--- config.mk ---
export PLATFORM = ihp-sg13g2
export DESIGN_NAME = regwrite_bank
export DESIGN_NICKNAME = d
export VERILOG_FILES = /design/src/rtl/regwrite_pkg.sv /design/src/rtl/regwrite_bank_prio_onehot.sv /design/src/rtl/regwrite_bank.sv
export SDC_FILE = /design/constraint.sdc
export NUM_CORES = 1
export LEC_CHECK = 0
export ABC_AREA = 1
export ABC_CLOCK_PERIOD_IN_PS = 1200
export BUFFER_PORTS_ARGS = -buffer_cell sg13g2_buf_4
export CAP_MARGIN = 20
export CORE_AREA = 17 17 80 83
export CTS_CLUSTER_DIAMETER = 100
export CTS_CLUSTER_SIZE = 6
export DETAILED_ROUTE_END_ITERATION = 6
export DIE_AREA = 0 0 97 100
export GPL_TIMING_DRIVEN = 0
export PLACE_DENSITY = 0.36
export REMOVE_ABC_BUFFERS = 1
export SYNTH_ARGS = -nofsm -noshare
export SYNTH_HDL_FRONTEND = slang
export SYNTH_SLANG_ARGS = --single-unit
--- constraint.sdc ---
create_clock -name clk -period 1.2 [get_ports clk]
set_input_delay 0.24 -clock clk [delete_from_list [all_inputs] [get_ports clk]]
set_output_delay 0.24 -clock clk [all_outputs]
set_load 0.03 [all_outputs]
--- src/rtl/regwrite_pkg.sv ---
// Shared mode encodings and FSM state type for the register write bank.
package regwrite_pkg;

  localparam logic [1:0] MODE_DIRECT = 2'b00;
  localparam logic [1:0] MODE_PRIO   = 2'b01;
  localparam logic [1:0] MODE_FILL   = 2'b10;
  localparam logic [1:0] MODE_HOLD   = 2'b11;

  typedef enum logic {
    ST_IDLE = 1'b0,
    ST_FILL = 1'b1
  } state_t;

endpackage

--- src/rtl/regwrite_bank_prio_onehot.sv ---
// Keeps only the lowest set bit of req; zero in gives zero out.
// Combinational, no latency, no backpressure.
module prio_onehot #(
  parameter int N = 4
) (
  input  logic [N-1:0] req,
  output logic [N-1:0] gnt
);

  // Two's complement isolates the lowest set bit.
  assign gnt = req & (~req + N'(1));

endmodule

--- src/rtl/regwrite_bank.sv ---
// Bank of NREG x WIDTH registers with direct, priority and sequenced fill writes; 1-cycle write latency.
// No backpressure: fill runs to completion once started and ignores mode/ctrl/start meanwhile.
module regwrite_bank
  import regwrite_pkg::*;
#(
  parameter int               NREG    = 4,
  parameter int               WIDTH   = 1,
  parameter logic [WIDTH-1:0] RST_VAL = '0
) (
  input  logic                  clk,
  input  logic                  rst,
  input  logic [1:0]            mode,
  input  logic [NREG-1:0]       ctrl,
  input  logic [WIDTH-1:0]      in,
  input  logic                  start,
  output logic                  busy,
  output logic                  done,
  output logic [NREG*WIDTH-1:0] rout
);

  localparam int PW = (NREG > 1) ? $clog2(NREG) : 1;

  state_t          state, state_nxt;
  logic [PW-1:0]   ptr, ptr_nxt;
  logic            done_nxt;
  logic [NREG-1:0] we;
  logic [NREG-1:0] prio_we;
  logic [NREG-1:0] fill_we;

  prio_onehot #(.N(NREG)) u_prio (
    .req (ctrl),
    .gnt (prio_we)
  );

  always_comb begin
    fill_we = '0;
    for (int i = 0; i < NREG; i++) begin
      fill_we[i] = (ptr == PW'(i));
    end
  end

  always_comb begin
    state_nxt = state;
    ptr_nxt   = ptr;
    done_nxt  = 1'b0;
    we        = '0;
    case (state)
      ST_IDLE: begin
        case (mode)
          MODE_DIRECT: we = ctrl;
          MODE_PRIO:   we = prio_we;
          MODE_FILL: begin
            if (start) begin
              state_nxt = ST_FILL;
              ptr_nxt   = '0;
            end
          end
          default: we = '0;
        endcase
      end
      ST_FILL: begin
        we = fill_we;
        if (ptr == PW'(NREG - 1)) begin
          ptr_nxt   = '0;
          state_nxt = ST_IDLE;
          done_nxt  = 1'b1;
        end else begin
          ptr_nxt = ptr + PW'(1);
        end
      end
      default: state_nxt = ST_IDLE;
    endcase
  end

  always_ff @(posedge clk) begin
    if (rst) begin
      state <= ST_IDLE;
      ptr   <= '0;
      done  <= 1'b0;
      rout  <= {NREG{RST_VAL}};
    end else begin
      state <= state_nxt;
      ptr   <= ptr_nxt;
      done  <= done_nxt;
      for (int i = 0; i < NREG; i++) begin
        if (we[i]) rout[i*WIDTH +: WIDTH] <= in;
      end
    end
  end

  assign busy = (state == ST_FILL);

endmodule

## Word level (Yosys, flattened, before mapping)

Cells that the tools add are included.
W data, S select, Z words.

- Bits in registers: 8
- Input port bits: 10
- Logic and storage cells: 34

- $add $sub $neg: 2
- Equal/unequal tests: 7
- Mux-type cells: 11
- Bitwise logic cells: 3
- Reductions and logical operators: 4

Operator list:

| kind | count |
|---|---|
| $pmux W4 S2 | 2 |
| $eq A2 B2 Y1 const B | 3 |
| $mux W2 | 3 |
| $add A4 B1 Y4 const B | 1 |
| $and A4 B4 Y4 | 1 |
| $eq A2 B1 Y1 const B | 2 |
| $logic_not A2 Y1 | 2 |
| $mux W1 | 4 |
| $not A4 Y4 | 1 |
| $pmux W2 S2 | 1 |
| $add A2 B1 Y2 const B | 1 |
| $ne A2 B1 Y1 const B | 1 |
| $ne A2 B2 Y1 const B | 1 |
| $pmux W1 S2 | 1 |
| $reduce_and A2 Y1 | 1 |
| $reduce_or A2 Y1 | 1 |
| $not A1 Y1 | 1 |

## Longest topological paths before layout

Gate-level depths: netlist (run 1).

- Depth after elaboration: 5
- Gate-level depth with buffers: 7
- Gate-level depth less buffers: 7

## By module

A second synthesis (run 1) with hierarchy kept.

- Cell total of the unflattened synthesis: 77
- Area, all modules: 965.3 um^2

Modules (own cells, without submodules):

| module | times used | cells each | area an instance (um^2) | seq. area each (um^2) |
|---|---|---|---|---|
| regwrite_bank | 1 | 68 | 881.8 | 391.9 |
| prio_onehot | 1 | 9 | 83.5 | 0.0 |

## Least setup slack after synthesis (run 1)

No wires, ideal clock.

- Kind: register to register
- From: register state (netlist: busy)
- To: register rout[0]
- Data arrival time: 684 ps
- Required time: 1076 ps
- Path slack: 392 ps
- Stages on the path, launching flop included: 5
- Buffers on the path: 0
- Period minus slack after synthesis: 808 ps
- Cells stage by stage: dfrbpq_1 -> nand2_1 -> o21ai_1 -> o21ai_1 -> a21oi_1

- Word-level cells in the longest chain between the ends: 2

RTL lines:

| item | RTL line | RTL |
|---|---|---|
| start, declared | regwrite_bank.sv:23 | `state_t state, state_nxt;` |
| start signal, assigned | regwrite_bank.sv:82 | `state <= state_nxt;` |
| $not A1 Y1 | -- |  |
| $pmux W4 S2 * | regwrite_bank.sv:47 | `case (state)` |
| end signal, assigned | regwrite_bank.sv:80 | `rout <= {NREG{RST_VAL}};` |
| end signal, assigned by index | regwrite_bank.sv:86 | `if (we[i]) rout[i*WIDTH +: WIDTH] <= in;` |
| end, declared | regwrite_bank.sv:18 | `output logic [NREG*WIDTH-1:0] rout` |

Every way passes the cells marked *; elsewhere a longest branch is shown, timed or not.
A chain may end at the register's enable or synchronous reset.

## Final worst setup path (run 1)

Ends and elaborated chain as after synthesis.

==> impl_metrics.prom, run 1 <==
# TYPE chip_impl_metric gauge
chip_impl_metric{name="area_delta_synth_final",unit="%"} 37.5
chip_impl_metric{name="post-cts-setup-buffers",unit=""} 0
chip_impl_metric{name="synth.top_cell.area_share",unit="%"} 49.7
chip_impl_metric{name="timing.critical_path.arrival",unit="ps"} 860
chip_impl_metric{name="cts_hold_buf",unit=""} 0
chip_impl_metric{name="cts.htree.levels",unit=""} 1
chip_impl_metric{name="routedLengthmetal2",unit="um"} 867
chip_impl_metric{name="placed_inst_area",unit="um2"} 1060
chip_impl_info{name="status",value="finished clean"} 1
chip_impl_metric{name="metal4_wirelength",unit="um"} 4
chip_impl_metric{name="grt_antenna_before_repair",unit=""} 0
chip_impl_info{name="critical_path.startpoint_type",value="flop"} 1
chip_impl_metric{name="final_layout_size_suffix_gt1_share",unit="%"} 30.4
chip_impl_metric{name="max_cap_violations",unit=""} 0
chip_impl_metric{name="metal3_wirelength",unit="um"} 619
chip_impl_metric{name="detailroute.via_count",unit=""} 365
chip_impl_metric{name="yosysUniqueCellTypes",unit=""} 16
chip_impl_metric{name="netlist_area",unit="um2"} 789
chip_impl_metric{name="cellLeakagePower",unit="nW"} 172
chip_impl_metric{name="clk-insertion-delay-late",unit="ps"} 150
chip_impl_metric{name="slew-limit-headroom",unit="%"} 93.6
chip_impl_metric{name="seq_area",unit="um2"} 392
chip_impl_info{name="rsz0062_at_grt",value="no"} 1
chip_impl_info{name="cpLargestDelayFamily",value="compound AO/OA/AOI/OAI gates"} 1
chip_impl_metric{name="finish.net_count",unit=""} 91
chip_impl_info{name="clock_tree_from_tritoncts",value="built"} 1
chip_impl_metric{name="setup_viol_count_final",unit=""} 0
chip_impl_metric{name="multi_input_gate_area_in_the_final_layout",unit="um2"} 363
chip_impl_metric{name="first_global_vias",unit=""} 371
chip_impl_metric{name="global_route_wire_length_before_repair",unit="um"} 2350
chip_impl_metric{name="drt-total-wl",unit="um"} 1490
chip_impl_metric{name="via_per_inst",unit=""} 4.62
chip_impl_metric{name="gp_congestion",unit=""} 0.459
chip_impl_metric{name="layout_fillers",unit=""} 266
chip_impl_metric{name="final_worst_path_period_need",unit="ps"} 834
chip_impl_metric{name="slew_viol_final",unit=""} 0
chip_impl_metric{name="critPathRequiredTime",unit="ps"} 1230
chip_impl_info{name="synth.largest_area_cell",value="sg13g2_dfrbpq_1"} 1
chip_impl_info{name="post_synth_most_frequent_cells",value="sg13g2_nand2_1 (14), sg13g2_dfrbpq_1 (8), sg13g2_nand3_1 (6)"} 1
chip_impl_info{name="crit_top_cell",value="sg13g2_o21ai_1"} 1
chip_impl_metric{name="fp.dieArea",unit="um2"} 9700
chip_impl_metric{name="sequential_to_total_area_share_from_yosys_stat",unit="%"} 49.7
chip_impl_metric{name="tns",unit="ps"} 0
chip_impl_metric{name="detail_route.wl_per_cell",unit="um"} 18.9
chip_impl_metric{name="timing_hold_violations_final",unit=""} 0
chip_impl_metric{name="num_tap_cells",unit=""} 0
chip_impl_metric{name="post-route-cell-area",unit="um2"} 1090
chip_impl_metric{name="netlist_instances",unit=""} 54
chip_impl_metric{name="hpwlAfterDp",unit="um"} 1290
chip_impl_info{name="yosys.cell_count.top_type",value="sg13g2_nand2_1"} 1
chip_impl_metric{name="globalRouteOverflowTotal",unit=""} 0
chip_impl_metric{name="synth.avg_cell_area",unit="um2"} 14.6
chip_impl_metric{name="worst-path-max-fanout",unit=""} 8
chip_impl_metric{name="worst_slew_pin_tran",unit="ps"} 161
chip_impl_metric{name="critPathMaxStageDelay",unit="ps"} 280
chip_impl_metric{name="maximum_number_of_pins_on_one_net_before_global_route_repair",unit=""} 9
chip_impl_metric{name="firstDrtPassIters",unit=""} 4
chip_impl_metric{name="num_rows",unit=""} 16
chip_impl_metric{name="route.antenna.remaining_nets",unit=""} 0
chip_impl_metric{name="clkSlewWorstSetupHoldPaths",unit="ps"} 50
chip_impl_metric{name="yosys_register_bits",unit=""} 8
chip_impl_metric{name="final_min_period_over_clock_period",unit="%"} 69.5
chip_impl_info{name="worst_hold_class",value="input pin to flop"} 1
chip_impl_metric{name="top_level_ports",unit=""} 16
chip_impl_info{name="type_of_element_capturing_the_critical_path",value="flop"} 1
chip_impl_info{name="synth_area_leaders",value="sg13g2_dfrbpq_1 (50%), sg13g2_nand2_1 (13%), sg13g2_nand3_1 (6.9%)"} 1
chip_impl_metric{name="cts_resized",unit=""} 0
chip_impl_info{name="dominantRegCellSynth",value="sg13g2_dfrbpq_1"} 1
chip_impl_metric{name="cp.buffers_inverters",unit=""} 0
chip_impl_metric{name="synth.yosys.warnings",unit=""} 1
chip_impl_metric{name="p_total",unit="W"} 0.000556
chip_impl_metric{name="cts_inserted_buffers",unit=""} 3
chip_impl_metric{name="max_freq",unit="GHz"} 1.20
chip_impl_metric{name="port_buffers",unit=""} 15
chip_impl_metric{name="fp.dieH",unit="um"} 100
chip_impl_metric{name="power_per_cell_area",unit="nW/um2"} 512
chip_impl_metric{name="initial_util",unit="%"} 20.9
chip_impl_metric{name="grt_usage",unit="%"} 2.48
chip_impl_metric{name="die_span_x",unit="um"} 97
chip_impl_metric{name="number_of_max_fanout_violations_in_the_final_report",unit=""} 0
chip_impl_metric{name="cts_max_path_buffers",unit=""} 2
chip_impl_metric{name="diodes",unit=""} 0
chip_impl_metric{name="fin_skew",unit="ps"} 2.40
chip_impl_metric{name="floorplan.core_area",unit="um2"} 3770
chip_impl_info{name="path_cells",value="nand2_1 -> o21ai_1 -> o21ai_1 -> a21oi_1"} 1
chip_impl_info{name="crit_path_category",value="flop to flop"} 1
chip_impl_info{name="clk_root_buffer_cell",value="sg13g2_buf_2"} 1
chip_impl_metric{name="numClockSinks",unit=""} 8
chip_impl_metric{name="final_hold_slack",unit="ps"} 227
chip_impl_metric{name="drtIter0Drc",unit=""} 16
chip_impl_metric{name="peakVddDrop",unit="uV"} 3570
chip_impl_info{name="cp_slowest_cell",value="sg13g2_dfrbpq_1"} 1
chip_impl_metric{name="residual_drc",unit=""} 0
-- sequential cells by signal, indices dropped and copies added (netlist names) --
name and flops:
ptr 2, rout 4, done 1, busy 1
-- power breakdown --
part / switching [W] / internal, W
clock network: 0.0000568 / 0.0000494
logic: 0.0000358 / 0.0000349
registers: 0.00000584 / 0.000373
total: 0.0000985 / 0.000457
-- cell type report --
cell class	instances	area share [%]
inverters	5	2.51
multi-input cells	40	33.4
flip-flops and latches	8	36.1
repair buffers	15	20.1
clock buffers	3	2.51
tie cells	8	5.35
-- cells in the final DEF (no fill, tap or decap), types with 2 or more instances in the layout --
cell type and count:
sg13g2_a21oi_1 4, sg13g2_buf_2 3, sg13g2_buf_4 15, sg13g2_dfrbpq_1 8, sg13g2_inv_1 5, sg13g2_nand2_1 14, sg13g2_nand2_2 3, sg13g2_nand3_1 6
sg13g2_nand3b_1 2, sg13g2_o21ai_1 4, sg13g2_tiehi 8
-- worst paths after layout --
path,startpoint,endpoint,slack (ps),cells after the start
worst max register to register,busy$_SDFF_PP0_,rout[0]$_SDFFE_PP0P_,370,4
worst min-delay path,rst,rout[2]$_SDFFE_PP0P_,230,2
worst min register to register,rout[1]$_SDFFE_PP0P_,rout[1]$_SDFFE_PP0P_,320,2
worst max-delay path,busy$_SDFF_PP0_,rout[0]$_SDFFE_PP0P_,370,4
-- metal layers --
metal | GRT usage (%) | part of all wire, % | up-vias
Metal5 | 0 | 0 | -
Metal1 | - | - | 227
Metal2 | 6.45 | 58 | 136
Metal4 | 0 | 0.27 | 0
Metal3 | 3.87 | 42 | 2
-- through the flow --
step / std cells / utilization [%] / setup WS (ps)
final: 79 / 28.7 / 366
after global routing: 79 / 28.7 / 244
after CTS: 79 / 28.7 / 350
after detailed placement: 76 / 28.0 / 347
after global placement: 76 / 28.0 / 334
after floorplan: 61 / - / 392
-- kinds of logic (layout without fill, tap and decap cells) --
family,count (synthesis),count (layout),synth area share (%)
simple gates,31,31,34.9
compound gates,9,9,11.0
flops,8,8,49.7
buf+inv,5,23,3.45
other cells,1,8,0.920
(Power assumes the default switching activity.)
==> run 2: changes to the inputs <==
--- a/config.mk
+++ b/config.mk
@@ -6,7 +6,7 @@
 export NUM_CORES = 1
 export LEC_CHECK = 0
 export ABC_AREA = 1
-export ABC_CLOCK_PERIOD_IN_PS = 1200
+export ABC_CLOCK_PERIOD_IN_PS = 850
 export BUFFER_PORTS_ARGS = -buffer_cell sg13g2_buf_4
 export CAP_MARGIN = 20
 export CORE_AREA = 17 17 80 83
==> constraint.sdc (replaced) <==
create_clock -name clk -period 0.85 [get_ports clk]
set_input_delay 0.17 -clock clk [delete_from_list [all_inputs] [get_ports clk]]
set_output_delay 0.17 -clock clk [all_outputs]
set_load 0.03 [all_outputs]
==> impl_metrics.prom, run 2 (synthesized netlist as in run 1, its figures left out) <==
# TYPE chip_impl_metric gauge
chip_impl_info{name="status",value="finished clean"} 1
chip_impl_metric{name="cts_inserted_buffers",unit=""} 3
chip_impl_metric{name="via_per_inst",unit=""} 4.63
chip_impl_info{name="rsz0062_at_grt",value="yes"} 1
chip_impl_info{name="crit_path_category",value="flop to flop"} 1
chip_impl_metric{name="final_hold_slack",unit="ps"} 158
chip_impl_metric{name="detail_route.wl_per_cell",unit="um"} 18.9
chip_impl_metric{name="initial_util",unit="%"} 20.9
chip_impl_metric{name="detailroute.via_count",unit=""} 380
chip_impl_metric{name="clk-insertion-delay-late",unit="ps"} 150
chip_impl_metric{name="hpwlAfterDp",unit="um"} 1290
chip_impl_metric{name="number_of_max_fanout_violations_in_the_final_report",unit=""} 0
chip_impl_metric{name="reg2regPathDepth",unit=""} 5
chip_impl_metric{name="largest_register_ff_count",unit=""} 4
chip_impl_metric{name="slew-limit-headroom",unit="%"} 93.5
chip_impl_metric{name="diodes",unit=""} 0
chip_impl_metric{name="final-instance-count-excl-fill",unit=""} 82
chip_impl_metric{name="top_level_ports",unit=""} 16
chip_impl_info{name="worst_setup_path_endpoint",value="rout[3]$_SDFFE_PP0P_"} 1
chip_impl_metric{name="grt_usage",unit="%"} 2.48
chip_impl_metric{name="peakVddDrop",unit="uV"} 5040
chip_impl_metric{name="port_buffers",unit=""} 15
chip_impl_metric{name="critPathRequiredTime",unit="ps"} 880
chip_impl_metric{name="post-route-cell-area",unit="um2"} 1120
chip_impl_info{name="type_of_element_capturing_the_critical_path",value="flop"} 1
chip_impl_metric{name="floorplan.core_area",unit="um2"} 3770
chip_impl_metric{name="globalRouteOverflowTotal",unit=""} 0
chip_impl_metric{name="setup_viol_count_final",unit=""} 0
chip_impl_metric{name="die_span_x",unit="um"} 97
chip_impl_metric{name="tns",unit="ps"} 0
chip_impl_metric{name="num_tap_cells",unit=""} 0
chip_impl_info{name="largestRegisters",value="rout (4), ptr (2)"} 1
chip_impl_metric{name="max_freq",unit="GHz"} 1.23
chip_impl_metric{name="grt_antenna_before_repair",unit=""} 0
chip_impl_info{name="crit_path_start",value="busy$_SDFF_PP0_"} 1
chip_impl_metric{name="cp.buffers_inverters",unit=""} 1
chip_impl_metric{name="first_global_vias",unit=""} 371
chip_impl_info{name="path_cells",value="buf_1 -> nand3_1 -> nand3_1 -> nand2_1 -> nor2b_1"} 1
chip_impl_metric{name="gp_congestion",unit=""} 0.459
chip_impl_metric{name="drtIter0Drc",unit=""} 21
chip_impl_info{name="clk_root_buffer_cell",value="sg13g2_buf_2"} 1
chip_impl_metric{name="layout_fillers",unit=""} 263
chip_impl_metric{name="route.antenna.remaining_nets",unit=""} 0
chip_impl_info{name="most-common-layout-cells",value="sg13g2_buf_4 (15), sg13g2_nand2_1 (11), sg13g2_tiehi (8)"} 1
chip_impl_metric{name="area_delta_synth_final",unit="%"} 42.1
chip_impl_info{name="layout_commonest_cell",value="sg13g2_buf_4"} 1
chip_impl_metric{name="timing_hold_violations_final",unit=""} 0
chip_impl_metric{name="power_per_cell_area",unit="nW/um2"} 706
chip_impl_metric{name="placed_inst_area",unit="um2"} 1060
chip_impl_metric{name="fp.dieH",unit="um"} 100
chip_impl_metric{name="final_min_period_over_clock_period",unit="%"} 95.6
chip_impl_metric{name="worst_slew_pin_tran",unit="ps"} 163
chip_impl_metric{name="worst-path-max-fanout",unit=""} 7
chip_impl_metric{name="finish.net_count",unit=""} 94
chip_impl_metric{name="global_route_wire_length_before_repair",unit="um"} 2350
chip_impl_info{name="registers.top_by_ff_count",value="rout"} 1
chip_impl_metric{name="cts_max_path_buffers",unit=""} 2
chip_impl_metric{name="numClockSinks",unit=""} 8
chip_impl_metric{name="clkSlewWorstSetupHoldPaths",unit="ps"} 50
chip_impl_metric{name="final_worst_path_period_need",unit="ps"} 812
chip_impl_metric{name="final_layout_size_suffix_gt1_share",unit="%"} 35.4
chip_impl_info{name="cp_slowest_cell",value="sg13g2_dfrbpq_2"} 1
chip_impl_metric{name="fp.dieArea",unit="um2"} 9700
chip_impl_metric{name="cellLeakagePower",unit="nW"} 170
chip_impl_metric{name="firstDrtPassIters",unit=""} 4
chip_impl_metric{name="placedCellCount",unit=""} 76
chip_impl_info{name="worstReg2RegStart",value="busy$_SDFF_PP0_"} 1
chip_impl_metric{name="fin_skew",unit="ps"} 2.56
chip_impl_metric{name="worst-r2r-setup-slack",unit="ps"} 40
chip_impl_info{name="clock_tree_from_tritoncts",value="built"} 1
chip_impl_info{name="critical_path.startpoint_type",value="flop"} 1
chip_impl_metric{name="maximum_number_of_pins_on_one_net_before_global_route_repair",unit=""} 9
chip_impl_metric{name="critPathMaxStageDelay",unit="ps"} 230
chip_impl_info{name="worst_hold_class",value="input pin to flop"} 1
chip_impl_info{name="cpLargestDelayFamily",value="simple AND/OR/NAND/NOR gates"} 1
chip_impl_info{name="crit_top_cell",value="sg13g2_nand3_1"} 1
chip_impl_metric{name="drt-total-wl",unit="um"} 1550
chip_impl_metric{name="crit_cells",unit=""} 5
chip_impl_metric{name="residual_drc",unit=""} 0
chip_impl_metric{name="final_core_utilization",unit="%"} 29.7
chip_impl_metric{name="timing.critical_path.arrival",unit="ps"} 840
chip_impl_info{name="regToRegEndpoint",value="rout[3]$_SDFFE_PP0P_"} 1
chip_impl_metric{name="slew_viol_final",unit=""} 0
chip_impl_metric{name="num_rows",unit=""} 16
chip_impl_metric{name="max_cap_violations",unit=""} 0
chip_impl_metric{name="cts.htree.levels",unit=""} 1
[run 2: cell types whose count changed in the layout (fill, tap and decap cells not counted)]
cell | previous run | this run
sg13g2_buf_1 | 0 | 3
sg13g2_dfrbpq_1 | 8 | 6
sg13g2_dfrbpq_2 | 0 | 2
sg13g2_nand2_1 | 14 | 11
sg13g2_nand2_2 | 3 | 6
[run 2: through the flow]
stage                     power (W)  worst slack, ps
final                      0.000792             37.7
after global routing       0.000834            -9.09
after CTS                  0.000799             3.80
after detailed placement   0.000644             20.9
after global placement     0.000645           -0.734
after floorplan            0.000591             42.1
[run 2: what timing repair did]
| item | 4_1_cts | 5_1_grt |
|---|---|---|
| resized for setup | 0 | 5 |
| endpoints found under the setup margin | 0 | 4 |
| hold buffers | 0 | 0 |
| setup buffers | 0 | 3 |
[run 2: area by class of cell]
class                           count  area, um2  share of cell area (%)
Multi-Input combinational cell     40        374                    33.3
Timing Repair Buffer               18        240                    21.4
Inverter                            5       27.2                    2.43
Clock buffer                        3       27.2                    2.43
Tie cell                            8       58.1                    5.18
Sequential cell                     8        396                    35.3
[run 2: power breakdown]
part	switching [W]	internal (W)	total, W
sequential	0.00000813	0.000528	0.000536
clock	0.0000801	0.0000698	0.000150
combinational	0.0000536	0.0000520	0.000106
[run 2: worst min-delay path by stage]
stage | end | startpoint | cells after the start | slack (ps)
floorplan | rout[2]$_SDFFE_PP0P_ | rst | 1 | 220
global placement | rout[2]$_SDFFE_PP0P_ | rout[2]$_SDFFE_PP0P_ | 2 | 310
detailed placement | rout[1]$_SDFFE_PP0P_ | rout[1]$_SDFFE_PP0P_ | 2 | 310
CTS | rout[2]$_SDFFE_PP0P_ | rst | 2 | 150
global route | rout[2]$_SDFFE_PP0P_ | rst | 2 | 140
finish | rout[2]$_SDFFE_PP0P_ | rst | 2 | 160
[run 2: metal layers]
layer   wire length, um  up-vias  track usage (%)
Metal5                0        -                0
Metal2              912      149             6.45
Metal1                -      231                -
Metal4                0        0                0
Metal3              640        0             3.87
